--- config.mk ---
export PLATFORM = ihp-sg13g2
export DESIGN_NAME = wb_port_arbiter
export DESIGN_NICKNAME = d
export VERILOG_FILES = /design/src/rtl/regfile_pkg.sv /design/src/rtl/rr_arb2.sv /design/src/rtl/wb_port_arbiter.sv
export SDC_FILE = /design/constraint.sdc
export NUM_CORES = 1
export LEC_CHECK = 0
export ABC_AREA = 1
export BUFFER_PORTS_ARGS = -buffer_cell sg13g2_buf_2
export CORE_MARGIN = 25
export CORE_UTILIZATION = 35
export CTS_CLUSTER_DIAMETER = 60
export DETAILED_ROUTE_END_ITERATION = 10
export SYNTH_ARGS = -nofsm -noshare
export SYNTH_HDL_FRONTEND = slang
export SYNTH_HIERARCHICAL = 1
export SYNTH_SLANG_ARGS = --single-unit
--- constraint.sdc ---
create_clock -name clk -period 2.7 [get_ports clk]
set_input_delay 0.405 -clock clk [delete_from_list [all_inputs] [get_ports clk]]
set_output_delay 0.405 -clock clk [all_outputs]
set_load 0.01 [all_outputs]
--- src/rtl/regfile_pkg.sv ---
// ----------------------------------------------------------------------------
// regfile_pkg
// Shared register-file constants for the write-back arbitration slice.
//   DW          : data word width
//   AW          : register index width
//   NREGS       : number of implemented registers (indices 0..NREGS-1)
//   REG_INVALID : index that names no register; writes and claims to it
//                 are dropped
//   rr_prio_e   : which requester the two-way round-robin favours next
// ----------------------------------------------------------------------------
package regfile_pkg;

    localparam int DW    = 32;
    localparam int AW    = 4;
    localparam int NREGS = 15;

    localparam logic [AW-1:0] REG_INVALID = 4'hF;

    typedef enum logic {
        PRIO_REQ0 = 1'b0,
        PRIO_REQ1 = 1'b1
    } rr_prio_e;

endpackage

--- src/rtl/rr_arb2.sv ---
// ----------------------------------------------------------------------------
// rr_arb2
// Two-way round-robin arbiter. Grants are purely combinational from the
// valids and the priority pointer; the pointer moves only when a grant is
// issued, so the requester not granted most recently wins a tie.
//   clk_i      : rising-edge clock
//   rst_i      : synchronous active-high reset; suppresses grants while high
//   valid0_i   : requester 0 valid
//   valid1_i   : requester 1 valid
//   grant0_o   : requester 0 granted this cycle
//   grant1_o   : requester 1 granted this cycle
// ----------------------------------------------------------------------------
module rr_arb2
    import regfile_pkg::*;
(
    input  logic clk_i,
    input  logic rst_i,
    input  logic valid0_i,
    input  logic valid1_i,
    output logic grant0_o,
    output logic grant1_o
);

    rr_prio_e prio_q;
    rr_prio_e prio_d;

    always_comb begin
        grant0_o = 1'b0;
        grant1_o = 1'b0;
        if (!rst_i) begin
            if (valid0_i && (!valid1_i || prio_q == PRIO_REQ0)) begin
                grant0_o = 1'b1;
            end else if (valid1_i) begin
                grant1_o = 1'b1;
            end
        end
    end

    // After serving one side, the other side gets the next tie.
    always_comb begin
        prio_d = prio_q;
        if (grant0_o) begin
            prio_d = PRIO_REQ1;
        end else if (grant1_o) begin
            prio_d = PRIO_REQ0;
        end
    end

    always_ff @(posedge clk_i) begin
        if (rst_i) begin
            prio_q <= PRIO_REQ0;
        end else begin
            prio_q <= prio_d;
        end
    end

endmodule

--- src/rtl/wb_port_arbiter.sv ---
// ----------------------------------------------------------------------------
// wb_port_arbiter
// Merges two register write-back sources (pipeline write-back on port 0,
// multi-cycle unit on port 1) onto a single registered register-file write
// port, and tracks which registers have an outstanding write (scoreboard).
//   clk, rst                    : clock, synchronous active-high reset
//   reqN_valid/dest/value       : write request from source N
//   reqN_ready                  : request N transferred at this edge
//   claim_en, claim_dest        : mark claim_dest pending at instruction issue
//   src1/src2, src1_busy/src2_busy : combinational pending-write lookups
//   wb_en, wb_dest, wb_value    : registered register-file write port
//   claim_err                   : pulse after a claim to an already pending
//                                 register
// ----------------------------------------------------------------------------
module wb_port_arbiter #(
    parameter int DW    = regfile_pkg::DW,
    parameter int AW    = regfile_pkg::AW,
    parameter int NREGS = regfile_pkg::NREGS
) (
    input  logic          clk,
    input  logic          rst,
    input  logic          req0_valid,
    input  logic [AW-1:0] req0_dest,
    input  logic [DW-1:0] req0_value,
    output logic          req0_ready,
    input  logic          req1_valid,
    input  logic [AW-1:0] req1_dest,
    input  logic [DW-1:0] req1_value,
    output logic          req1_ready,
    input  logic          claim_en,
    input  logic [AW-1:0] claim_dest,
    input  logic [AW-1:0] src1,
    input  logic [AW-1:0] src2,
    output logic          src1_busy,
    output logic          src2_busy,
    output logic          wb_en,
    output logic [AW-1:0] wb_dest,
    output logic [DW-1:0] wb_value,
    output logic          claim_err
);

    import regfile_pkg::*;

    localparam logic [AW-1:0] INV_IDX = AW'(REG_INVALID);

    logic             xfer;
    logic [AW-1:0]    xfer_dest;
    logic [DW-1:0]    xfer_value;
    logic [NREGS-1:0] clr_mask;
    logic [NREGS-1:0] set_mask;
    logic [NREGS-1:0] src1_sel;
    logic [NREGS-1:0] src2_sel;

    logic [NREGS-1:0] busy_q,      busy_d;
    logic             wb_en_q,     wb_en_d;
    logic [AW-1:0]    wb_dest_q,   wb_dest_d;
    logic [DW-1:0]    wb_value_q,  wb_value_d;
    logic             claim_err_q, claim_err_d;

    rr_arb2 u_arb (
        .clk_i    (clk),
        .rst_i    (rst),
        .valid0_i (req0_valid),
        .valid1_i (req1_valid),
        .grant0_o (req0_ready),
        .grant1_o (req1_ready)
    );

    assign xfer       = req0_ready | req1_ready;
    assign xfer_dest  = req1_ready ? req1_dest  : req0_dest;
    assign xfer_value = req1_ready ? req1_value : req0_value;

    // One-hot decodes; the invalid index never matches any bit.
    always_comb begin
        clr_mask = '0;
        set_mask = '0;
        src1_sel = '0;
        src2_sel = '0;
        for (int i = 0; i < NREGS; i++) begin
            clr_mask[i] = xfer     && (xfer_dest  == AW'(i));
            set_mask[i] = claim_en && (claim_dest == AW'(i));
            src1_sel[i] = (src1 == AW'(i));
            src2_sel[i] = (src2 == AW'(i));
        end
    end

    assign src1_busy = |(busy_q & src1_sel);
    assign src2_busy = |(busy_q & src2_sel);

    always_comb begin
        // Clear first, then set, so a same-edge claim keeps the register busy.
        busy_d      = (busy_q & ~clr_mask) | set_mask;
        // A claim colliding with a same-edge retire is a legal reuse, not an error.
        claim_err_d = |(set_mask & busy_q & ~clr_mask);
        wb_en_d     = xfer && (xfer_dest != INV_IDX)
                           && ({{(32-AW){1'b0}}, xfer_dest} < NREGS);
        wb_dest_d   = xfer ? xfer_dest  : wb_dest_q;
        wb_value_d  = xfer ? xfer_value : wb_value_q;
    end

    always_ff @(posedge clk) begin
        if (rst) begin
            busy_q      <= '0;
            wb_en_q     <= 1'b0;
            wb_dest_q   <= '0;
            wb_value_q  <= '0;
            claim_err_q <= 1'b0;
        end else begin
            busy_q      <= busy_d;
            wb_en_q     <= wb_en_d;
            wb_dest_q   <= wb_dest_d;
            wb_value_q  <= wb_value_d;
            claim_err_q <= claim_err_d;
        end
    end

    assign wb_en     = wb_en_q;
    assign wb_dest   = wb_dest_q;
    assign wb_value  = wb_value_q;
    assign claim_err = claim_err_q;

endmodule

* After elaboration in Yosys (flattened, before gate mapping)
Index checks and enable logic that the tools add are counted.
** Word-level totals
- ROM bits :: 0
- Logic and storage cells :: 125
- Memories kept :: 0
- Latch bits :: 0
- RAM bits :: 0
- Register bits after elaboration :: 54
** Operators by class
- Reductions and logical operators :: 43
- $add $sub $neg :: 0
- Bitwise logic cells :: 9
- Mux-type cells :: 9
- Div/mod/pow operators :: 0
- $lt $le $gt $ge :: 1
- Shift operators :: 0
- $mul :: 0
- Equal/unequal tests :: 57
** Operators with widths (count)
- 4-bit == test (second input constant) :: 28
- 15-bit bitwise AND :: 5
- 4-bit by 3-bit == test with 1-bit output (second input constant) :: 16
- 15-bit OR reduction :: 3
- 1-bit logical AND :: 33
- 4-bit by 2-bit == test with 1-bit output (second input constant) :: 8
- 32-bit two-way mux :: 1
- 4-bit by 1-bit == test with 1-bit output (second input constant) :: 4
- 4-bit zero test :: 4
- 15-bit inverter :: 1
- 15-bit OR :: 1
- 1-bit two-way mux :: 7
- 4-bit < comparator (second input constant) :: 1
- 4-bit two-way mux :: 1
- 4-bit inequality test (second input constant) :: 1
- 2-bit nonzero test :: 1
- 1-bit zero test :: 1
- 1-bit logical OR :: 1
- 1-bit inverter :: 1
- 1-bit OR :: 1

* Logic depth before layout (Yosys ltp)
Gate-level depths: netlist of run 1.
- Depth after elaboration :: 11
- Mapped depth :: 15
- Mapped depth without buffers :: 15

* Modules after synthesis
The synthesis of run 1 kept the hierarchy.
** By module, submodules not included
- wb_port_arbiter :: area each 5332.8 sq um, times used 1, cells an instance 378
- rr_arb2 :: area each 145.2 sq um, times used 1, cells an instance 11

* Worst setup path before layout of run 1
OpenSTA, ideal clock, no wires.
- Path kind :: input to register
- Start point :: input rst
- End point :: register claim_err_q, in the netlist claim_err
- Stages on the path :: 13
- Required time :: 2.582 ns
- Setup slack :: 1.088 ns
- Data arrival time :: 1.494 ns
- Buffers on the path :: 1
- Cells stage by stage :: inv_4 > nand2_2 > a21oi_1 > buf_8 > a21oi_1 > nor2_2 > nand2_1 > nand3_1 > nand2_1 > nor2_1 > nand2_1 > nor2_1 > nor2b_1
** Between the ends
- Longest elaborated chain between the ends :: 7
- Elaborated cells on any way between the ends :: 37
- Classes of those cells :: eq/ne: 14; mux: 3; bitwise: 3; reduce/logical: 17
** Ends and longest elaborated chain
- start, declared :: RTL line wb_port_arbiter.sv:21 : input logic rst,
- 1-bit two-way mux (*) :: RTL line rr_arb2.sv:30 : if (!rst_i) begin
- via req1_ready :: RTL line wb_port_arbiter.sv:29 : output logic req1_ready,
- 4-bit two-way mux :: RTL line wb_port_arbiter.sv:70 : assign xfer_dest = req1_ready ? req1_dest : req0_dest;
- 4-bit by 1-bit == test with 1-bit output (tied with other cells) :: RTL line wb_port_arbiter.sv:80 : clr_mask[i] = xfer && (xfer_dest == AW'(i));
- 1-bit logical AND :: RTL line wb_port_arbiter.sv:80
- 15-bit inverter (*) :: RTL line wb_port_arbiter.sv:94 : claim_err_d = |(set_mask & busy_q & ~clr_mask);
- 15-bit bitwise AND (*) :: RTL line wb_port_arbiter.sv:94
- 15-bit OR reduction (*) :: RTL line wb_port_arbiter.sv:94
- end signal, assigned :: RTL line wb_port_arbiter.sv:113 : claim_err_q <= claim_err_d;
- end, declared :: RTL line wb_port_arbiter.sv:58 : logic claim_err_q, claim_err_d;
The timed path passes the listed nets; every way through them passes the cells marked *.
A chain may end at the register's enable or synchronous reset.

* Worst setup path after layout of run 1
- Start point :: input rst
- End point :: register wb_value_q[0], in the netlist wb_value[0]
** Between the ends
- Longest elaborated chain between the ends :: 2
- Elaborated cells on any way between the ends :: 4
- Classes of those cells :: mux: 3; bitwise: 1
** Ends and longest elaborated chain
- 1-bit two-way mux :: RTL line rr_arb2.sv:30
- 32-bit two-way mux or 1-bit OR (tied branches) :: RTL line wb_port_arbiter.sv:71, wb_port_arbiter.sv:69
- end signal, assigned :: RTL line wb_port_arbiter.sv:112 : wb_value_q <= wb_value_d;
- end, declared :: RTL line wb_port_arbiter.sv:57 : logic [DW-1:0] wb_value_q, wb_value_d;
Parallel ways exist; a longest one is shown, timed or not.

==> run metrics, run 1 <==
H-tree depth 3; top-count cell post-synth nand2_1; Clock Skews 0.00657 ns; total setup buffers inserted after CTS 0; die area 0.0307 mm²; # resized after CTS 0; Post-Syn Area per Cell approximately 14 µm²; Yosys top cell by area dfrbpq_1; DR DRC count 0; largest net degree at the start of global routing 9; drt wl/cell 24.6 µm; critical path peak fanout 8; clk slew on worst S/H paths 0.05 ns; r2r setup slk roughly 1.1 ns; Max Clk Rate ~590 MHz; max-fanout violation count 0; Root Driver buf_4; Fin. Hold Viols 0; DRT iter0 DRCs 106; initial core utilization 0.364; GRT overflow 0; Routed Antenna Nets 0; P per Cell Area 229 mW/mm²; vias in the first global route around 3300; GR Util All Layers 0.0629; fin worst setup slack 1.01 ns; Vias/cell ~5.3; # IOs 131; Worst Setup Start Kind primary input; Yosys cell types 25; sequential area share after synthesis 0.483; final wirelength 14500 µm; Inserted Diodes 0; Worst Tran Pin Value 0.307 ns; Leak 504 nW; Vias 3151; Slew headroom 0.878; gpl congestion 0.586; Slew Limit Fails 0; Critical Path Sink Type flop; Worst-Skew Late Latency around 0.23 ns; WP data arrival 1.79 ns; CTS Buf Count 9; Post-Syn Instances 389; DIE WIDTH 175 µm; nets 678; row cnt 32; critical path class primary input to flop; Hold WC Path Type flop to flop; FF-to-FF End wb_value[0]$_SDFFE_PP0P_; FF-to-FF path depth 11; hold buffer count at cts 0; dpl ws 0.746 ns; port buffer count 130; CP Capture Point wb_value[0]$_SDFFE_PP0P_; Synth Warn # 4; status finished, final reports clean; synth top area cells dfrbpq_1 48%, nand2_1 12%, a21oi_1 11%; Sum Neg Setup Slack 0 ns; Synth Cell Area 0.00548 mm²; initial antenna violation count 0; Core Region about 0.015 mm²; Top FF cell, synth dfrbpq_1; RSZ-0062 raised after global routing false; leading post-synthesis cells by instance count 87 x nand2_1, 66 x a21oi_1, 54 x dfrbpq_1, 40 x a22oi_1, 36 x inv_1; Critical Path Start rst; maximum VDD drop 2.78 mV; crit path time final 1.69 ns; clock buffer depth 2; final core utilization 0.480; Die Y 175 µm; post-DP HPWL 12400 µm; Final Cycle Share 0.626; Critical Path RT 2.80 ns; ratio of cells with drive above 1 in the final layout 0.277; DRT Pass-1 Iters 4; MaxCap Viol Count 0; Synth top area share 0.483; first-pass GRT wire length 21800 µm; Synth Register Bits 54; Final Setup Violations 0; CTS Sinks 54; reg2reg start u_arb/prio_q$_SDFFE_PP0P_; CTS tree built; Layout area overhead 31.7%; Well Taps 0
==> registers in the layout, summed over array words and instances (netlist names) <==
register	flops
busy_q	15
claim_err	1
u_arb/prio_q	1
wb_dest	4
wb_en	1
wb_value	32
==> critical path: stages <==
cell	delay, ns
buf_2	0.11
inv_4	0.04
nand2_2	0.03
a21oi_1	0.08
buf_1	0.18
inv_4	0.05
nand2_2	0.12
inv_1	0.15
buf_2	0.16
buf_1	0.14
buf_1	0.17
nand2_1	0.07
a21oi_1	0.09
==> layout by cell type, fill, tap and decap left out <==
cell type,instances
nand2_1,87
buf_1,22
nor3_1,4
nor2_1,22
inv_1,38
inv_2,1
nand2b_2,2
nor2b_1,9
buf_4,9
nand3b_1,1
nand3_1,22
a21oi_1,66
nor2_2,7
and2_1,1
nor4_1,1
dfrbpq_1,54
a22oi_1,40
buf_2,131
inv_4,2
nor2b_2,3
a21o_1,1
a221oi_1,1
nand2_2,8
tiehi,54
nand4_1,1
o21ai_1,2
==> per-layer routing <==
metal / up-vias / wire [µm] / GRT usage
Metal4: 2 / 334 / 0
Metal2: 1386 / 6820 / 0.140
Metal5: - / 6 / 0
Metal3: 66 / 7300 / 0.114
Metal1: 1697 / - / -
==> power by group <==
group          switching, W  internal, W
Sequential        0.0000156      0.00113
Combinational      0.000122    0.0000934
Clock              0.000166     0.000125
==> how the worst min path moves through the flow <==
stage / start / slack, ns / to / cells past startpoint
2_1_floorplan: busy_q[3]$_SDFF_PP0_ / 0.30 / busy_q[3]$_SDFF_PP0_ / 2
3_3_place_gp: wb_value[2]$_SDFFE_PP0P_ / 0.29 / wb_value[2]$_SDFFE_PP0P_ / 2
3_5_place_dp: wb_value[16]$_SDFFE_PP0P_ / 0.30 / wb_value[16]$_SDFFE_PP0P_ / 2
4_1_cts: wb_value[2]$_SDFFE_PP0P_ / 0.31 / wb_value[2]$_SDFFE_PP0P_ / 2
5_1_grt: wb_value[3]$_SDFFE_PP0P_ / 0.32 / wb_value[3]$_SDFFE_PP0P_ / 2
6_report: wb_value[2]$_SDFFE_PP0P_ / 0.31 / wb_value[2]$_SDFFE_PP0P_ / 2
==> through the flow <==
step / total power, W / cell area, µm² / hold WS (ns) / cells
6_report: 0.00165 / 7210 / 0.305 / 589
3_3_place_gp: 0.00137 / 7070 / 0.291 / 578
3_5_place_dp: 0.00138 / 7070 / 0.296 / 578
4_1_cts: 0.00167 / 7210 / 0.312 / 589
2_1_floorplan: 0.00126 / 5860 / 0.300 / 441
5_1_grt: 0.00172 / 7210 / 0.323 / 589
==> cell type report <==
type	instances	area [µm²]
fillers	987	7820
flip-flops and latches	54	2650
multi-input cells	278	2460
repair buffers	153	1350
tie cells	54	392
inverters	39	225
clock buffers	9	131
clock inverters	2	10.9
==> cell families (layout without fill, tap and decap cells) <==
logic type	count (synthesis)	in the layout	share of synthesized area
simple gates	168	168	0.252
other cells	2	54	0.00265
flops	54	54	0.483
buf+inv	55	203	0.0652
compound gates	110	110	0.197
Note: power is estimated with default switching activity, not from simulation.
==> run 2: changes to the inputs <==
==> constraint.sdc (replaced) <==
create_clock -name clk -period 1.5 [get_ports clk]
set_input_delay 0.225 -clock clk [delete_from_list [all_inputs] [get_ports clk]]
set_output_delay 0.225 -clock clk [all_outputs]
set_load 0.01 [all_outputs]
==> run 2 against run 1 <==
  * Non-clock buffer count up 15
  * Global-route usage is 0.26 points higher
  * Power is 82% higher
  * Worst setup slack lost 0.89 ns
  * Critical path depth is the same
  * Combinational power rose by 91%
  * Wire length up 4.3%
  * Largest power group unchanged
  * Count of clock-buffer cells in the layout stayed put
  * Sequential power grew 79%
  * Sequential cell count is the same
==> run metrics, run 2 (same netlist as run 1, synthesis figures left out) <==
P per Cell Area between 400 and 500 mW/mm²; first-pass GRT wire length around 23000 µm; Vias 3179; most frequent cells in the layout 135 x buf_2, 86 x nand2_1, 65 x a21oi_1; DRT Pass-1 Iters 4; Worst Setup Start Kind flop; Clock Skews 0.00673 ns; reg2reg start u_arb/prio_q$_SDFFE_PP0P_; CTS Sinks 54; Worst-Skew Late Latency 0.23 ns; # IOs ~130; Vias/cell 5.26; Hold WC Path Type primary input to flop; total power 0.00300 W; CTS Buf Count 9; Final Setup Violations 0; Largest register FFs 32; die area roughly 0.031 mm²; hold buffer count at cts 0; Root Driver buf_4; Critical Path Sink Type flop; H-tree depth 3; Layout area overhead 34.9%; Fin. Hold Viols 0; critical path class flop to flop; Slew headroom 0.916; Fillers 960; Critical Path Start u_arb/prio_q$_SDFFE_PP0P_; gpl congestion approximately 0.6; CTS tree built; nets between 600 and 700; DR DRC count 0; Reg area 0.00265 mm²; GRT Max-Usage Layer Metal2; final wirelength roughly 15000 µm; drt wl/cell 25.0 µm; commonest non-fill, non-tap cell in the layout buf_2; GRT overflow 0; final instance area 0.00739 mm²; DIE WIDTH between 150 and 200 µm; maximum VDD drop 6.67 mV; Core Region 0.0150 mm²; vias in the first global route 3425; Die Y 175 µm; GR Util All Layers 0.0656; clk slew on worst S/H paths 0.05 ns; Final Cycle Share 0.920; Metal2 Usage GRT 0.148; Inserted Diodes 0; clock buffer depth 2; status finished, final reports clean; max-fanout violation count 0; largest net degree at the start of global routing 9; MaxCap Viol Count 0; Metal3 Track Usage GR 0.117; area occupied by multi-input gates 0.00247 mm²; Hold Worst Slack 0.183 ns; ratio of cells with drive above 1 in the final layout 0.286; initial core utilization 0.364; Well Taps 0; Max Clk Rate 725 MHz; Critical Path RT 1.62 ns; Routed Antenna Nets 0; port buffer count 130; critical path peak fanout 7; Leak 500 nW; Slew Limit Fails 0; DRT iter0 DRCs 140; row cnt 32; grt Metal4 use 0; placed cell area 0.00722 mm²; WP data arrival 1.50 ns; post-DP HPWL 12900 µm; initial antenna violation count 0; hold_sp req0_value[7]; Worst Tran Pin Value 0.211 ns; crit path time final 1.38 ns
## run 2: cell types whose count changed in the layout (fill, tap and decap cells not counted), sizes merged
cell / change
buf: +15
## run 2: power breakdown
group / internal [W] / total (W) / switching [W]
Combinational: 0.000183 / 0.000411 / 0.000228
Sequential: 0.00203 / 0.00206 / 0.0000280
Clock: 0.000226 / 0.000525 / 0.000299
## run 2: routing by layer
metal | up-vias | wire [µm]
Metal1 | 1733 | -
Metal2 | 1397 | 7360
Metal3 | 49 | 7500
Metal4 | 0 | 237
Metal5 | - | 0
## run 2: path summary, 6_finish.rpt
check | slack [ns] | to | depth (start not counted)
max | 0.12 | claim_err$_SDFF_PP0_ | 13
min | 0.18 | wb_value[7]$_SDFFE_PP0P_ | 3
max reg2reg | 0.12 | claim_err$_SDFF_PP0_ | 13
min reg2reg | 0.31 | wb_value[22]$_SDFFE_PP0P_ | 2
## run 2: final cells by class
cell class,count,area share
sequential,54,0.358
multi-input combinational,278,0.334
timing repair buffer,168,0.205
tie,54,0.0530
inverter,39,0.0304
clock buffer,9,0.0177
clock inverter,2,0.00147
## run 2: what timing repair did
| action | CTS | global route |
|---|---|---|
| setup buffers | 0 | 2 |
| setup endpoints to repair | 0 | 17 |
| resized for setup | 0 | 3 |
## run 2: critical path: stages (launching register included)
cell	delay [ns]
dfrbpq_2	0.21
inv_1	0.05
a21oi_2	0.09
buf_2	0.13
nor2_1	0.06
nand2b_2	0.15
nor2_2	0.14
nand2_1	0.10
nand3_1	0.05
nand2_1	0.05
nor2_1	0.08
nand2_1	0.06
nor2_1	0.07
nor2b_1	0.04
## run 2: metrics by stage
stage / setup TNS [ns] / cells / utilization / worst slack, ns
final: 0 / 604 / 0.491 / 0.120
after global routing: -0.0355 / 604 / 0.491 / -0.0167
after CTS: 0 / 602 / 0.490 / 0.0513
after detailed placement: -0.0645 / 591 / 0.480 / -0.0488
after global placement: 0 / 591 / 0.480 / 0.000451
after floorplan: 0 / 441 / - / 0.0682
==> run 3: changes to the inputs <==
--- a/config.mk
+++ b/config.mk
@@ -6,7 +6,8 @@
 export NUM_CORES = 1
 export LEC_CHECK = 0
 export ABC_AREA = 1
-export BUFFER_PORTS_ARGS = -buffer_cell sg13g2_buf_2
+export BUFFER_PORTS_ARGS = -buffer_cell sg13g2_buf_1
+export CORE_ASPECT_RATIO = 0.75
 export CORE_MARGIN = 25
 export CORE_UTILIZATION = 35
 export CTS_CLUSTER_DIAMETER = 60
==> run 3 against run 2 <==
  * Critical path depth unchanged
  * Combinational power is 10% lower
  * Sequential share of layout area is 1.1 points higher
  * Global-route usage shrank 0.13 points
  * Via count shrank 0.28%
  * Critical path type unchanged
  * Critical endpoint unchanged
  * Worst setup slack better by 0.067 ns
  * Count of clock-buffer cells in the layout unchanged
  * Final area down 3.0%
==> run metrics, run 3 (same netlist as run 1, synthesis figures left out) <==
Max Clk Rate ~760 MHz; drt wl/cell 24.6 µm; crit path time final roughly 1.3 ns; Core Region 0.0152 mm²; placed cells 585; final core utilization 0.470; max-fanout violation count 0; Slew Limit Fails 0; Worst-Skew Late Latency 0.18 ns; post-DP HPWL 12600 µm; maximum VDD drop 4.53 mV; Worst Tran Pin Value 0.192 ns; port buffer count 130; Slew headroom 0.924; r2r setup slk 0.19 ns; Layout area overhead 30.9%; P per Cell Area 451 mW/mm²; H-tree depth 3; Root Driver buf_8; Final Setup Violations 0; final instance area roughly 0.007 mm²; fin worst setup slack approximately 0.19 ns; CTS Buf Count 9; hold buffer count at cts 0; DIE WIDTH 194 µm; Inserted Diodes 0; Hold WC Path Type primary input to flop; Worst Setup Start Kind flop; GRT overflow 0; GR Util All Layers 0.0643; Clock Skews 0.00364 ns; critical path peak fanout 7; Die Y around 160 µm; DR DRC count 0; Vias 3170; Fin. Hold Viols 0; row cnt 28; Sum Neg Setup Slack 0 ns; first-pass GRT wire length 22100 µm; Leak slightly above 500 nW; Metal2 WL roughly 7400 µm; most frequent cells in the layout 155 x buf_1, 87 x nand2_1, 65 x a21oi_1; Metal4 Routed Length approximately 310 µm; largest net degree at the start of global routing 9; vias in the first global route approximately 3300; Final Cycle Share 0.875; clock buffer depth 2; ratio of cells with drive above 1 in the final layout 0.0654; dpl ws -0.0614 ns; status finished, final reports clean; Well Taps 0; critical path class flop to flop; initial core utilization 0.360; # IOs around 130; Final Non-Filler Cells 596; Largest register FFs 32; MaxCap Viol Count 0; clk slew on worst S/H paths 0.03 ns; CTS tree built; Critical Path Sink Type flop; commonest non-fill, non-tap cell in the layout buf_1; nets 685; final wirelength roughly 15000 µm; WP data arrival 1.38 ns; Critical Path RT ~1.6 ns; DRT iter0 DRCs 196; RSZ-0062 raised after global routing false; Vias/cell 5.32; die area 0.0308 mm²; DRT Pass-1 Iters 4; Routed Antenna Nets 0; gpl congestion ~0.6; CTS Sinks 54; placed cell area 0.00694 mm²; initial antenna violation count 0; Metal3 Routed Length 6950 µm
[run 3: path summary, 6_finish.rpt]
check | cells past startpoint | end | from
worst min register to register | 2 | wb_value[29]$_SDFFE_PP0P_ | wb_value[29]$_SDFFE_PP0P_
worst max register to register | 13 | claim_err$_SDFF_PP0_ | u_arb/prio_q$_SDFFE_PP0P_
worst min-delay path | 3 | wb_value[8]$_SDFFE_PP0P_ | req0_value[8]
worst max-delay path | 13 | claim_err$_SDFF_PP0_ | u_arb/prio_q$_SDFFE_PP0P_
[run 3: power by group]
part           total (W)  internal [W]  switching, W
Sequential       0.00207       0.00204     0.0000263
Clock           0.000800      0.000446      0.000354
Combinational   0.000368      0.000146      0.000222
[run 3: final cells by class]
class	instances	area [µm²]
Fill cell	986	8070
Sequential cell	54	2650
Multi-Input combinational cell	278	2470
Timing Repair Buffer	160	1210
Tie cell	54	392
Inverter	39	225
Clock buffer	9	212
Clock inverter	2	10.9
[run 3: stage by stage]
| stage | hold WS (ns) | total power (W) |
|---|---|---|
| after floorplan | 0.300 | 0.00227 |
| after detailed placement | 0.294 | 0.00245 |
| after CTS | 0.215 | 0.00326 |
| after global routing | 0.222 | 0.00337 |
| final | 0.227 | 0.00324 |
| after global placement | 0.290 | 0.00245 |
[run 3: what timing repair did]
| item | 4_1_cts | 5_1_grt |
|---|---|---|
| gates resized for setup | 0 | 3 |
| hold endpoints to repair | 0 | 0 |
| endpoints found under the setup margin | 0 | 17 |
| setup buffers | 0 | 0 |
[run 3: per-layer routing]
metal	GRT usage	vias to the layer above	part of all wire
Metal5	0	-	0
Metal4	0.000149	0	0.021
Metal3	0.108	76	0.47
Metal2	0.155	1382	0.50
Metal1	-	1712	-
[run 3: worst max-delay path, cell delays in order (launching register included)]
cell and delay [ns]:
dfrbpq_1 0.20, inv_1 0.05, a21oi_2 0.10, buf_2 0.13
nor2_1 0.05, nand2b_2 0.13, nor2_2 0.11, nand2_1 0.10
nand3_1 0.06, nand2_1 0.05, nor2_1 0.06, nand2_1 0.06
nor2_1 0.07, nor2b_1 0.04
